[src/rtl/qucs_serial_pkg.sv]
// Shared types and constants for the qucs serial stimulus link.
// Optional feature macro: QUCS_SERIAL_TX_PARITY_EN (adds an even-parity bit).
package qucs_serial_pkg;

  typedef enum logic [2:0] {
    IDLE,
    START,
    DATA,
    PARITY,
    STOP
  } tx_state_t;

  // Line level while no frame is on the wire.
  localparam logic IDLE_LEVEL = 1'b1;

`ifdef QUCS_SERIAL_TX_PARITY_EN
  localparam int PARITY_BITS = 1;
`else
  localparam int PARITY_BITS = 0;
`endif

  // Clock cycles from the first start-bit cycle to the last stop-bit cycle.
  // The receiver model uses the same figure to size its frame timeout.
  function automatic int frame_cycles(input int data_w, input int clks_per_bit,
                                      input int stop_bits, input int parity_bits);
    return clks_per_bit * (1 + data_w + parity_bits + stop_bits);
  endfunction

endpackage

[src/rtl/qucs_serial_tx_if.sv]
// Parallel word handshake into the qucs serial transmitter.
// master drives words, slave (the transmitter) drives in_ready.
interface qucs_serial_tx_if #(
  parameter int DATA_W = 8
);
  logic [DATA_W-1:0] in_data;
  logic              in_valid;
  logic              in_ready;

  modport master (output in_data, output in_valid, input in_ready);
  modport slave  (input in_data, input in_valid, output in_ready);
endinterface

[src/rtl/qucs_baud_gen.sv]
// Bit-time counter: counts 0..CLKS_PER_BIT-1 and flags the last cycle of
// every bit with bit_tick_o. clear_i holds the count at zero.
module qucs_baud_gen #(
  parameter  int CLKS_PER_BIT = 16,
  localparam int CNT_W        = $clog2(CLKS_PER_BIT)
) (
  input  logic             clk,
  input  logic             rst_n,
  input  logic             clear_i,
  output logic [CNT_W-1:0] cnt_o,
  output logic             bit_tick_o
);

  localparam logic [CNT_W-1:0] LAST_CNT = CNT_W'(CLKS_PER_BIT - 1);

  logic [CNT_W-1:0] cnt_q, cnt_d;

  assign bit_tick_o = (cnt_q == LAST_CNT);
  assign cnt_o      = cnt_q;

  // Next count: held at zero on clear, wraps at each bit boundary.
  always_comb begin
    if (clear_i || bit_tick_o) cnt_d = '0;
    else                       cnt_d = cnt_q + 1'b1;
  end

  // Count register.
  always_ff @(posedge clk or negedge rst_n) begin
    if (!rst_n) cnt_q <= '0;
    else        cnt_q <= cnt_d;
  end

endmodule

[src/rtl/qucs_serial_tx.sv]
// UART-style serializer: start bit, LSB-first data, optional parity, stop bits.
// Optional feature macro: QUCS_SERIAL_TX_PARITY_EN (even parity after DATA).
// All outputs come straight from flops; tx never sees in_* combinationally.
module qucs_serial_tx
  import qucs_serial_pkg::*;
#(
  parameter int DATA_W       = 8,
  parameter int CLKS_PER_BIT = 16,
  parameter int STOP_BITS    = 1
) (
  input  logic              clk,
  input  logic              rst_n,
  qucs_serial_tx_if.slave   in_if,
  output logic              tx,
  output logic              busy,
  output logic              done
);

  localparam int CNT_W = $clog2(CLKS_PER_BIT);
  localparam int IDX_W = $clog2(DATA_W + 1);

  localparam logic [IDX_W-1:0] LAST_DATA_IDX = IDX_W'(DATA_W - 1);
  localparam logic [IDX_W-1:0] LAST_STOP_IDX = IDX_W'(STOP_BITS - 1);
  localparam logic [CNT_W-1:0] PRE_LAST_CNT  = CNT_W'(CLKS_PER_BIT - 2);

  if (CLKS_PER_BIT < 2) begin : g_bad_clks_per_bit
    $error("qucs_serial_tx: CLKS_PER_BIT must be >= 2");
  end
  if (STOP_BITS != 1 && STOP_BITS != 2) begin : g_bad_stop_bits
    $error("qucs_serial_tx: STOP_BITS must be 1 or 2");
  end
  if (DATA_W < 5 || DATA_W > 16) begin : g_bad_data_w
    $error("qucs_serial_tx: DATA_W must be in 5..16");
  end

  tx_state_t         state_q, state_d;
  logic [DATA_W-1:0] shreg_q, shreg_d;
  logic [IDX_W-1:0]  idx_q, idx_d;
  logic              tx_q, tx_d;
  logic              busy_q, busy_d;
  logic              done_q, done_d;
  logic              ready_q, ready_d;
  logic [CNT_W-1:0]  bit_cnt;
  logic              bit_tick;
  logic              accept;

  assign accept = in_if.in_valid && ready_q;

  // The bit timer restarts from zero for every frame because it is held
  // clear for as long as the FSM sits in IDLE, including the accept cycle.
  qucs_baud_gen #(
    .CLKS_PER_BIT (CLKS_PER_BIT)
  ) u_baud_gen (
    .clk        (clk),
    .rst_n      (rst_n),
    .clear_i    (state_q == IDLE),
    .cnt_o      (bit_cnt),
    .bit_tick_o (bit_tick)
  );

`ifdef QUCS_SERIAL_TX_PARITY_EN
  logic parity_q;

  // Even parity of the word, captured alongside the shift register.
  always_ff @(posedge clk or negedge rst_n) begin
    if (!rst_n)      parity_q <= 1'b0;
    else if (accept) parity_q <= ^in_if.in_data;
  end
`endif

  // State register plus the datapath it sequences.
  always_ff @(posedge clk or negedge rst_n) begin
    // NOTE: shreg and idx are reset as well, so a reset mid-frame leaves no
    // stale payload or bit position behind for the next frame.
    if (!rst_n) begin
      state_q <= IDLE;
      shreg_q <= '0;
      idx_q   <= '0;
    end else begin
      // NOTE: non-blocking assignments so every flop samples pre-edge values.
      state_q <= state_d;
      shreg_q <= shreg_d;
      idx_q   <= idx_d;
    end
  end

  // Next-state logic: advance one bit per bit_tick.
  always_comb begin
    // NOTE: defaults first, so no path through the case leaves a hold latch.
    state_d = state_q;
    shreg_d = shreg_q;
    idx_d   = idx_q;
    case (state_q)
      IDLE: begin
        idx_d = '0;
        if (accept) begin
          shreg_d = in_if.in_data;
          state_d = START;
        end
      end
      START: if (bit_tick) state_d = DATA;
      DATA: if (bit_tick) begin
        shreg_d = shreg_q >> 1;
        if (idx_q == LAST_DATA_IDX) begin
          idx_d = '0;
`ifdef QUCS_SERIAL_TX_PARITY_EN
          state_d = PARITY;
`else
          state_d = STOP;
`endif
        end else begin
          idx_d = idx_q + 1'b1;
        end
      end
`ifdef QUCS_SERIAL_TX_PARITY_EN
      PARITY: if (bit_tick) state_d = STOP;
`endif
      STOP: if (bit_tick) begin
        if (idx_q == LAST_STOP_IDX) begin
          idx_d   = '0;
          state_d = IDLE;
        end else begin
          idx_d = idx_q + 1'b1;
        end
      end
      default: state_d = IDLE;
    endcase
  end

  // Output decode from the next state so the registered outputs line up
  // with the state they describe. done is set one cycle early, from the
  // second-to-last cycle of the final stop bit, so it lands on the last one.
  always_comb begin
    busy_d  = (state_d != IDLE);
    ready_d = (state_d == IDLE);
    done_d  = (state_q == STOP) && (idx_q == LAST_STOP_IDX) &&
              (bit_cnt == PRE_LAST_CNT);
    case (state_d)
      START:   tx_d = 1'b0;
      DATA:    tx_d = shreg_d[0];
`ifdef QUCS_SERIAL_TX_PARITY_EN
      PARITY:  tx_d = parity_q;
`endif
      default: tx_d = IDLE_LEVEL;
    endcase
  end

  // Output registers; reset forces the line idle at once.
  always_ff @(posedge clk or negedge rst_n) begin
    if (!rst_n) begin
      tx_q    <= IDLE_LEVEL;
      busy_q  <= 1'b0;
      done_q  <= 1'b0;
      ready_q <= 1'b0;
    end else begin
      tx_q    <= tx_d;
      busy_q  <= busy_d;
      done_q  <= done_d;
      ready_q <= ready_d;
    end
  end

  assign tx             = tx_q;
  assign busy           = busy_q;
  assign done           = done_q;
  assign in_if.in_ready = ready_q;

endmodule

[src/flat_wrapper.sv]
// flat-port wrapper written by rule: the top's interface ports become plain ports
module qucs_serial_tx_flat import qucs_serial_pkg::*;
#(
  parameter int DATA_W       = 8,
  parameter int CLKS_PER_BIT = 16,
  parameter int STOP_BITS    = 1
)
  (clk, rst_n, tx, busy, done, in_if_in_data, in_if_in_valid, in_if_in_ready);
  qucs_serial_tx_if #(.DATA_W(DATA_W)) in_if_i ();
  input  logic clk;
  input  logic rst_n;
  output logic tx;
  output logic busy;
  output logic done;
  input wire logic [$bits(in_if_i.in_data)-1:0] in_if_in_data;
  input wire logic [$bits(in_if_i.in_valid)-1:0] in_if_in_valid;
  output wire logic [$bits(in_if_i.in_ready)-1:0] in_if_in_ready;
  assign in_if_i.in_data = in_if_in_data;
  assign in_if_i.in_valid = in_if_in_valid;
  assign in_if_in_ready = in_if_i.in_ready;
  qucs_serial_tx #(.DATA_W(DATA_W), .CLKS_PER_BIT(CLKS_PER_BIT), .STOP_BITS(STOP_BITS)) u_core (.clk(clk), .rst_n(rst_n), .in_if(in_if_i), .tx(tx), .busy(busy), .done(done));
endmodule
[config.mk]
export PLATFORM = asap7
export DESIGN_NAME = qucs_serial_tx_flat
export DESIGN_NICKNAME = d
export VERILOG_FILES = /design/src/rtl/qucs_serial_pkg.sv /design/src/rtl/qucs_serial_tx_if.sv /design/src/rtl/qucs_baud_gen.sv /design/src/rtl/qucs_serial_tx.sv /design/src/flat_wrapper.sv
export SDC_FILE = /design/constraint.sdc
export NUM_CORES = 1
export LEC_CHECK = 0
export ABC_AREA = 1
export BUFFER_PORTS_ARGS = -buffer_cell BUFx4_ASAP7_75t_R
export CAP_MARGIN = 40
export CORE_ASPECT_RATIO = 0.6
export CORE_MARGIN = 2
export CORE_UTILIZATION = 53
export CORNER = BC
export DETAILED_ROUTE_END_ITERATION = 6
export PLACE_DENSITY = 0.79
export SYNTH_ARGS = -nofsm -noshare
export SYNTH_HDL_FRONTEND = slang
export SYNTH_HIERARCHICAL = 1
export SYNTH_MINIMUM_KEEP_SIZE = 0
export SYNTH_SLANG_ARGS = --single-unit
[constraint.sdc]
# times in ps, capacitances in fF
create_clock -name clk -period 193 [get_ports clk]
set_input_delay 28.95 -clock clk [delete_from_list [all_inputs] [get_ports clk]]
set_output_delay 28.95 -clock clk [all_outputs]
set_load 2 [all_outputs]
==> flow_summary_export.csv, run 1 <==
group,metric,value,unit
die,die-area,109,um2
detailed_routing,wl_m3,148,um
critical_path,crit_path_frequent_cell,"NAND2x2",
global_route,grt_remaining_overflow,0,
final_layout,multiInputGateArea,10.3,um2
pwr,ir_drop,7.04,mV
detailed_routing,drc,0,
critical_path,crit_path_top_delay_cell,"DFFASRHQNx1",
yosys,yosysSeqAreaShare,40.5,%
place,gp_congestion,0.557,
critical_path,crit_type,"flop to flop",
min_path,holdPathEnd,"u_core/shreg_q[3]",
yosys,ys_ff_latch,23,
timing,timing.fmax,5330,MHz
critical_path,start_kind,"flop",
place,portBuffers,14,
global_route,track_usage,3.98,%
detailed_routing,dr.pass1.iters,2,
die,dieHeight,8.93,um
timing,drv_slew,0,
die,start_util,57.5,%
clock_tree,cts_max_path_buffers,2,
pwr,p_leak,14.1,nW
clock_tree,clkTransAtPathRegs,27,ps
clock_tree,numCtsBuffers,3,
critical_path,r2r_end,"u_core/tx",
clock_tree,cts_resized,0,
status,status,"complete, no violations",
timing,maxSlewHeadroom,86.2,%
timing,period_needed,188,ps
global_route,grt_pass1_vias,1215,
critical_path,rrSetupSlack,5,ps
clock_tree,h-tree-depth,1,
clock_tree,clock_latency,35,ps
global_route,grt_max_degree,24,
critical_path,crit_buf_inv,2,
clock_tree,cts_tree,"built",
yosys,synthCells,143,
place,dp_hpwl,269,um
timing,tightest_slew,44.3,ps
final_layout,antenna_cells,0,
die,io_pins,15,
detailed_routing,wl,329,um
critical_path,critPathMaxFanout,3,
critical_path,critPathCaptureType,"flop",
detailed_routing,via_per_inst,5.79,
timing,hold_viol,0,
critical_path,r2r-start,"u_core/u_baud_gen/cnt_o[2]",
yosys,syn_area,21.5,um2
detailed_routing,wl_per_cell,1.47,um
yosys,avgSynthCellArea,0.150,um2
pwr,p_total,711,uW
min_path,worst_hold_startpoint,"in_if_in_data[3]",
die,rows,17,
final_layout,nFillCells,185,
critical_path,r2r_cells,8,
detailed_routing,antenna_left,0,
critical_path,worstPathRequired,216,ps
detailed_routing,wl_m4,23,um
timing,finalClockSkew,3.12,ps
pwr,p_per_area,27700,nW/um2
timing,setup_viol,0,
critical_path,cp_top_family,"simple AND/OR/NAND/NOR gates",
run,drv_cap,0,
clock_tree,cts_root_buffer,"BUFx2",
timing,fin_hold_ws,7.19,ps
detailed_routing,drt-m2-wl,138,um
critical_path,path_cells,"INVx2, NAND2x2, NOR2x2, AND4x1, INVx1, NAND2x2, OAI21x1, NAND2x2",
yosys,yosys.cell_types.count,32,
die,die_x,12.2,um
min_path,hold_class,"input pin to flop",
final_layout,drive_gt1_share,33.7,%
timing,period_share,97.3,%
global_route,grt_pass1_wl,568,um
min_path,whs_path_depth,3,
detailed_routing,drt_iter0_markers,38,
clock_tree,cts.sinks,23,
detailed_routing,top_layer,"M5",
critical_path,crit_arrival,211,ps
die,coreArea,37.4,um2
final_layout,area_delta_synth_final,19.3,%
yosys,yosysWarnings,34,
final_layout,seq_area,8.72,um2
detailed_routing,vias,1296,
final_layout,final_nets,202,
place,dpl_worst_slack,11.7,ps
critical_path,max_stage_delay,53,ps
timing,fin_ws,5.23,ps
[flip-flops by register name (all words and copies together) (netlist names)]
| register | cells |
|---|---|
| u_core/shreg_q | 8 |
| u_core/idx_q | 4 |
| u_core/done | 1 |
| u_core/in_if.in_ready | 1 |
| u_core/u_baud_gen/cnt_o | 4 |
| u_core/tx | 1 |
| u_core/busy | 1 |
| u_core/state_q | 3 |
[worst max-delay path by stage]
stage	end	cells after the start	slack, ps	from
after floorplan	u_core/in_if.in_ready	9	0.3	u_core/u_baud_gen/cnt_o[0]
after global placement	u_core/in_if.in_ready	9	14	u_core/u_baud_gen/cnt_o[2]
after detailed placement	u_core/tx	8	12	u_core/u_baud_gen/cnt_o[2]
after CTS	u_core/tx	8	6	u_core/u_baud_gen/cnt_o[2]
after global routing	u_core/tx	8	-0.04	u_core/u_baud_gen/cnt_o[2]
final	u_core/tx	8	5	u_core/u_baud_gen/cnt_o[2]
[logic make-up after synthesis]
logic type / after synthesis / share of synthesized area, %
and+or+nand+nor: 49 / 28.8
buffers and inverters: 36 / 11.3
AOI/OAI and AO/OA: 31 / 17.4
DFF: 23 / 40.5
xor gates and xnor gates: 2 / 1.56
other: 2 / 0.407
[final cells by class]
type                       count  area share [%]
sequential                    23            34.0
clock buffer                   4            1.14
tap                           34            3.87
inverter                      33            7.33
timing repair buffer          25            9.49
tie                           23            3.92
multi-input combinational     82            40.3
[Yosys cell counts]
master       number  area [um2]
AND2x4            1       0.146
AND3x1            3       0.262
AND3x4            1       0.204
AND4x1            2       0.204
AO21x1            2       0.175
AO22x1            1       0.131
AOI21x1           5       0.583
AOI22x1           6       0.875
BUFx16f           1       0.321
BUFx3             1      0.0875
BUFx6f            1       0.146
DFFASRHQNx1      23        8.72
INVx1            22       0.962
INVx11            1       0.190
INVx2             5       0.292
INVx3             1      0.0729
INVx4             3       0.262
INVx5             1       0.102
NAND2x1          12        1.05
NAND2x2           7        1.02
NAND3x1           1       0.160
NAND3x2           2       0.583
NOR2x1            8       0.700
NOR2x2            8        1.17
NOR3x1            2       0.321
NOR3x2            1       0.292
OA21x2            1       0.102
OAI21x1          16        1.87
OR2x2             1      0.0875
TIEHIx1           2      0.0875
XOR2x1            1       0.175
XOR2x2            1       0.160
[metrics by stage]
stage          area [um2]  TNS [ps]  utilization (%)  instances
3_5_place_dp         25.0         0             66.9        217
4_1_cts              25.4         0             67.9        222
3_3_place_gp         25.0         0             66.9        217
2_1_floorplan        22.5         0                -        164
6_report             25.6         0             68.5        224
5_1_grt              25.6   -0.0384             68.5        224
[power by group]
| group | switching, mW | internal (mW) |
|---|---|---|
| sequential | 0.0434 | 0.238 |
| combinational | 0.203 | 0.146 |
| clock | 0.0537 | 0.0278 |
| total | 0.300 | 0.411 |
[metal layers]
layer	vias to the layer above	global-route usage (%)
M1	508	-
M3	46	7.01
M2	727	9.25
M5	0	1.55
M4	15	1.74
M6	0	0
M7	-	0
[layout by cell type (no fill, tap or decap), types with 6 or more instances in the layout]
cell | netlist | layout
NAND2x2 | 7 | 7
BUFx3 | 1 | 9
TIEHIx1 | 2 | 23
NOR2x2 | 8 | 9
NAND2x1 | 12 | 12
OAI21x1 | 16 | 16
NOR2x1 | 8 | 7
BUFx4 | 0 | 14
INVx1 | 22 | 22
DFFASRHQNx1 | 23 | 23
AOI22x1 | 6 | 6
[worst min-delay path, cell delays in order]
cell and delay (ps):
BUFx4 16, AOI22x1 7, OAI21x1 5
[what timing repair did]
action,CTS,global route
setup buffers,0,2
endpoints found under the hold margin,22,0
setup endpoints to repair,0,3
hold buffers,1,0
Note: power is estimated with default switching activity, not from simulation.
==> inputs of run 2 (changes only) <==
ABC_AREA = not set   (was 1)
CAP_MARGIN = not set   (was 40)
==> run 2 against run 1 <==
Effect of this change:
- sequential cell count unchanged
- clock-buffer cell count unchanged
- sequential power decreased by 6%
- cell area decreased by 11%
- hold slack improved by 0.37 ps
==> flow_summary_export.csv, run 2 <==
group,metric,value,unit
critical_path,critPathCaptureType,"flop",
clock_tree,clock_latency,35,ps
clock_tree,hold_buffers,1,
yosys,yosysTopAreaCellShare,44.4,%
critical_path,path_cells,"BUFx3, INVx2, AND3x2, BUFx3, AO32x1, AO21x2",
yosys,synth_area_leaders,"DFFASRHQNx1, BUFx6f, INVx1, AO32x1, OA31x2",
die,rows,16,
clock_tree,cts_root_buffer,"BUFx2",
critical_path,crit_type,"flop to flop",
timing,period_needed,181,ps
pwr,p_per_area,28000,nW/um2
place,portBuffers,14,
global_route,grt_remaining_overflow,0,
die,dieHeight,8.71,um
yosys,synth_top_flop_cell,"DFFASRHQNx1",
detailed_routing,drt_iter0_markers,39,
final_layout,seq_area,8.72,um2
yosys,yosys.area.top_type,"DFFASRHQNx1",
place,dp_hpwl,261,um
yosys,yosysSeqAreaShare,44.4,%
final_layout,drive_gt1_share,38.8,%
timing,hold_viol,0,
yosys,synthCells,132,
die,coreArea,33.6,um2
run,drv_cap,0,
pwr,intPower,411,uW
timing,tightest_slew,51.1,ps
critical_path,cp-startpoint,"u_core/state_q[1]",
detailed_routing,antenna_left,0,
timing,period_share,93.7,%
final_layout,nFillCells,165,
die,die_x,11.9,um
pwr,p_leak,11.5,nW
clock_tree,h-tree-depth,1,
timing,finalClockSkew,2.67,ps
detailed_routing,via_per_inst,6.36,
clock_tree,clkTransAtPathRegs,28,ps
place,gp_congestion,0.543,
critical_path,crit_path_top_delay_cell,"DFFASRHQNx1",
final_layout,area_delta_synth_final,15.9,%
detailed_routing,dr.pass1.iters,2,
final_layout,regMostFlops,"u_core/shreg_q",
global_route,track_usage,4.02,%
critical_path,critPathMaxFanout,8,
yosys,yosys.cell_types.count,39,
timing,setup_viol,0,
yosys,async_flop_share,100,%
critical_path,max_stage_delay,52,ps
final_layout,final_cells,202,
die,io_pins,15,
die,start_util,58.4,%
timing,tns,0,ps
final_layout,final_nets,182,
yosys,ys_ff_latch,23,
pwr,ir_drop,6.42,mV
clock_tree,cts_max_path_buffers,2,
final_layout,multiInputGateArea,8.43,um2
yosys,synth_commonest_cells,"DFFASRHQNx1, INVx1, AND2x2, AO32x1, BUFx6f",
yosys,syn_area,19.6,um2
detailed_routing,drc,0,
critical_path,crit_path_frequent_cell,"BUFx3",
critical_path,r2r-start,"u_core/state_q[1]",
clock_tree,cts_resized,0,
detailed_routing,wl_per_cell,1.58,um
final_layout,antenna_cells,0,
timing,timing.fmax,5530,MHz
global_route,grt_max_degree,24,
clock_tree,postCtsSetupBuffers,0,
place,dp.cells,197,
critical_path,worstPathRequired,217,ps
yosys,avgSynthCellArea,0.149,um2
clock_tree,numCtsBuffers,3,
yosys,yosysWarnings,34,
min_path,hold_class,"input pin to asynchronous set/reset pin",
global_route,grt_pass1_vias,1207,
pwr,pwr-share-comb,45.8,%
global_route,grt_pass1_wl,547,um
clock_tree,cts.sinks,23,
die,die-area,103,um2
detailed_routing,vias,1284,
pwr,swShare,35.5,%
pwr,p_sw,226,uW
status,status,"complete, no violations",
timing,rsz0062_at_grt,"no",
critical_path,crit_buf_inv,3,
critical_path,crit_arrival,205,ps
critical_path,cp_top_family,"buffers and inverters",
final_layout,largest_reg_flops,8,
pwr,clockPowerShare,12.8,%
timing,drv_slew,0,
critical_path,start_kind,"flop",
detailed_routing,wl,320,um
clock_tree,cts_tree,"built",
final_layout,layout_common_cells,"DFFASRHQNx1, TIEHIx1, INVx1, BUFx4, BUFx3",
timing,maxSlewHeadroom,84.0,%
pwr,p_seq_share,41.4,%
run 2: cell types whose count changed after synthesis, moves of 7 or more:
cell and change:
OAI21x1 -13, NAND2x1 -9, NOR2x2 -8, AND2x2 +7
AO32x1 +7
run 2: power groups by stage:
stage / Combinational [mW] / Sequential (mW) / Clock [mW]
after floorplan: 0.264 / 0.270 / 0
after global placement: 0.286 / 0.269 / 0
after detailed placement: 0.291 / 0.269 / 0
after CTS: 0.292 / 0.264 / 0.0818
after global routing: 0.304 / 0.267 / 0.0889
final: 0.292 / 0.264 / 0.0813
run 2: area by class of cell:
cell class                      instances  share of cell area, %
Tap cell                               32                   4.10
Inverter                               24                   4.74
Sequential cell                        23                   38.3
Clock buffer                            4                   1.28
Multi-Input combinational cell         72                   37.1
Timing Repair Buffer                   24                   10.1
Tie cell                               23                   4.42
run 2: through the flow:
step / hold slack (ps) / total power [mW] / instance area [um2] / setup slack [ps] / utilization (%)
after detailed placement: 37.9 / 0.560 / 22.4 / 17.3 / 66.6
after floorplan: 3.16 / 0.533 / 20.7 / 0.343 / -
after global routing: 5.30 / 0.660 / 22.7 / 9.62 / 67.7
after global placement: 38.1 / 0.555 / 22.4 / 20.0 / 66.6
final: 7.57 / 0.637 / 22.7 / 12.2 / 67.7
after CTS: 7.42 / 0.638 / 22.7 / 15.2 / 67.7
run 2: path summary, 6_finish.rpt:
path / end / slack (ps) / depth (start not counted)
min in group clk: u_core/shreg_q[7] / 8 / 2
max: u_core/shreg_q[3] / 12 / 6
min: u_core/u_baud_gen/cnt_o[3] / 8 / 2
max reg2reg: u_core/shreg_q[3] / 12 / 6
min reg2reg: u_core/shreg_q[6] / 50 / 2
max in group asynchronous: u_core/tx / 159 / 2
run 2: kinds of logic after synthesis:
logic type	count (synthesis)	share of synthesized area, %
and+or+nand+nor	36	18.6
buffers and inverters	35	12.5
AOI/OAI and AO/OA	33	21.8
DFF	23	44.4
xor gates and xnor gates	2	1.63
other	2	0.446
adders and majority gates	1	0.669
run 2: per-layer routing:
metal / up-vias / GRT usage (%) / routed length (um)
M5: 0 / 0.919 / 8
M6: 0 / 0 / 0
M4: 13 / 1.83 / 31
M2: 702 / 9.18 / 130
M1: 496 / - / -
M3: 73 / 7.65 / 149
M7: - / 0 / 0
run 2: worst reg2reg max path, delay by kind of cell (launching register included):
kind | cells | stage delay (ps)
AO/OA/AOI/OAI | 2 | 33
buffers and inverters | 3 | 56
flip-flops | 1 | 52
AND/OR/NAND/NOR | 1 | 29
==> inputs of run 3 (changes only) <==
CORE_MARGIN = 1   (was 2)
==> run 3 against run 2 <==
Effect of this change:
- core utilization shrank 3.4 points
- highest routed layer unchanged
- critical path type unchanged
- setup slack better by 1.5 ps
- sequential power about the same
==> flow_summary_export.csv, run 3 (same netlist as run 2, synthesis figures left out) <==
group,metric,value,unit
status,status,"complete, no violations",
pwr,p_leak,11.7,nW
place,place_area,22.4,um2
die,io_pins,15,
timing,tns,0,ps
final_layout,nFillCells,182,
final_layout,final_cells,204,
clock_tree,cts_tree,"built",
timing,setup_viol,0,
place,portBuffers,14,
place,gp_congestion,0.554,
pwr,p_sw,233,uW
die,coreArea,35.7,um2
timing,maxSlewHeadroom,83.8,%
die,die_x,9.86,um
critical_path,r2r-start,"u_core/u_baud_gen/cnt_o[1]",
pwr,clockPowerShare,16.9,%
detailed_routing,wl_per_cell,1.59,um
final_layout,final_area,23.0,um2
run,drv_cap,0,
die,dieHeight,6.71,um
pwr,p_per_area,29300,nW/um2
pwr,ir_drop,6.79,mV
detailed_routing,dr.pass1.iters,3,
place,dp.cells,199,
final_layout,final_nets,182,
global_route,grt_remaining_overflow,0,
timing,drv_slew,0,
critical_path,r2r_end,"u_core/tx",
timing,period_needed,179,ps
detailed_routing,drt_iter0_markers,43,
final_layout,antenna_cells,0,
clock_tree,cts_max_path_buffers,2,
global_route,track_usage,6.50,%
timing,tightest_slew,51.8,ps
final_layout,multiInputGateArea,8.43,um2
final_layout,layout_common_cells,"DFFASRHQNx1, TIEHIx1, INVx1, BUFx4, BUFx3",
clock_tree,cts_root_buffer,"BUFx2",
timing,rsz0062_at_grt,"no",
final_layout,drive_gt1_share,38.8,%
min_path,hold_class,"input pin to asynchronous set/reset pin",
die,rows,17,
clock_tree,numCtsBuffers,3,
timing,period_share,92.9,%
pwr,p_seq_share,39.2,%
critical_path,start_kind,"flop",
global_route,grt_max_degree,24,
global_route,grt_pass1_wl,538,um
clock_tree,clkTransAtPathRegs,32,ps
critical_path,path_cells,"OR3x2, NOR2x2, INVx2, OR5x1, OA211x2, AOI21x1",
critical_path,critPathCaptureType,"flop",
critical_path,crit_path_top_delay_cell,"DFFASRHQNx1",
critical_path,rrSetupSlack,14,ps
critical_path,r2r_cells,6,
die,die-area,66.2,um2
timing,fin_ws,13.7,ps
critical_path,worstPathRequired,220,ps
die,start_util,55.0,%
timing,timing.fmax,5580,MHz
clock_tree,clock_latency,37,ps
timing,hold_viol,0,
pwr,pwr-share-comb,43.9,%
critical_path,crit_type,"flop to flop",
detailed_routing,via_per_inst,6.38,
final_layout,largest_reg_flops,8,
critical_path,critPathMaxFanout,4,
detailed_routing,wl_m4,37,um
place,dp_hpwl,254,um
pwr,swShare,34.6,%
detailed_routing,wl_m3,150,um
final_layout,regMostFlops,"u_core/shreg_q",
clock_tree,h-tree-depth,1,
final_layout,area_delta_synth_final,17.0,%
critical_path,crit_arrival,206,ps
detailed_routing,drt-m2-wl,128,um
detailed_routing,drc,0,
detailed_routing,vias,1301,
detailed_routing,antenna_left,0,
timing,finalClockSkew,4.48,ps
pwr,intPower,440,uW
detailed_routing,wl,325,um
final_layout,seq_area,8.72,um2
critical_path,max_stage_delay,47,ps
place,dpl_worst_slack,16.5,ps
clock_tree,cts.sinks,23,
global_route,grt_pass1_vias,1140,
==> run 3: power groups by stage <==
stage | Combinational [mW] | Sequential [mW] | Clock [mW]
final | 0.295 | 0.264 | 0.113
after global routing | 0.308 | 0.267 | 0.118
after CTS | 0.296 | 0.264 | 0.114
after detailed placement | 0.293 | 0.270 | 0
after global placement | 0.287 | 0.269 | 0
after floorplan | 0.264 | 0.270 | 0
==> run 3: how the worst max path moves through the flow <==
| stage | startpoint | end | slack, ps | cells after the start |
|---|---|---|---|---|
| 2_1_floorplan | u_core/u_baud_gen/cnt_o[2] | u_core/busy | 0.3 | 7 |
| 3_3_place_gp | u_core/u_baud_gen/cnt_o[1] | u_core/tx | 20 | 6 |
| 3_5_place_dp | u_core/u_baud_gen/cnt_o[2] | u_core/tx | 17 | 6 |
| 4_1_cts | u_core/u_baud_gen/cnt_o[2] | u_core/tx | 13 | 6 |
| 5_1_grt | u_core/u_baud_gen/cnt_o[1] | u_core/tx | 8 | 6 |
| 6_report | u_core/u_baud_gen/cnt_o[1] | u_core/tx | 14 | 6 |
==> run 3: worst max-delay path, delay by kind of cell, from the launching register on <==
kind                   cells  cell delay [ps]
and+or+nand+nor            3               72
DFF                        1               47
AOI/OAI and AO/OA          2               40
buffers and inverters      1                8
==> run 3: per-layer routing <==
layer	vias up	GRT usage [%]	share of wire, %
M7	-	0	0
M3	83	12.0	46
M2	712	16.3	39
M1	496	-	-
M6	0	0	0
M5	0	1.04	2.5
M4	10	2.51	11
==> run 3: area by class of cell <==
cell class | count | share of cell area (%)
timing repair buffer | 24 | 9.97
sequential | 23 | 38.0
inverter | 24 | 4.70
multi-input combinational | 72 | 36.7
clock buffer | 4 | 1.97
tap | 34 | 4.32
tie | 23 | 4.38
==> run 3: repair_timing <==
action,4_1_cts,5_1_grt
resized for setup,0,0
hold endpoints to repair,22,0
hold buffers,1,0
setup buffers,0,0
==> run 3: stage by stage <==
stage          hold slack, ps  utilization [%]  power (mW)
6_report                 4.35             64.3       0.672
2_1_floorplan            3.16                -       0.533
3_5_place_dp             38.1             62.9       0.563
5_1_grt                  3.50             64.3       0.693
3_3_place_gp             38.1             62.9       0.555
4_1_cts                  6.59             64.3       0.674
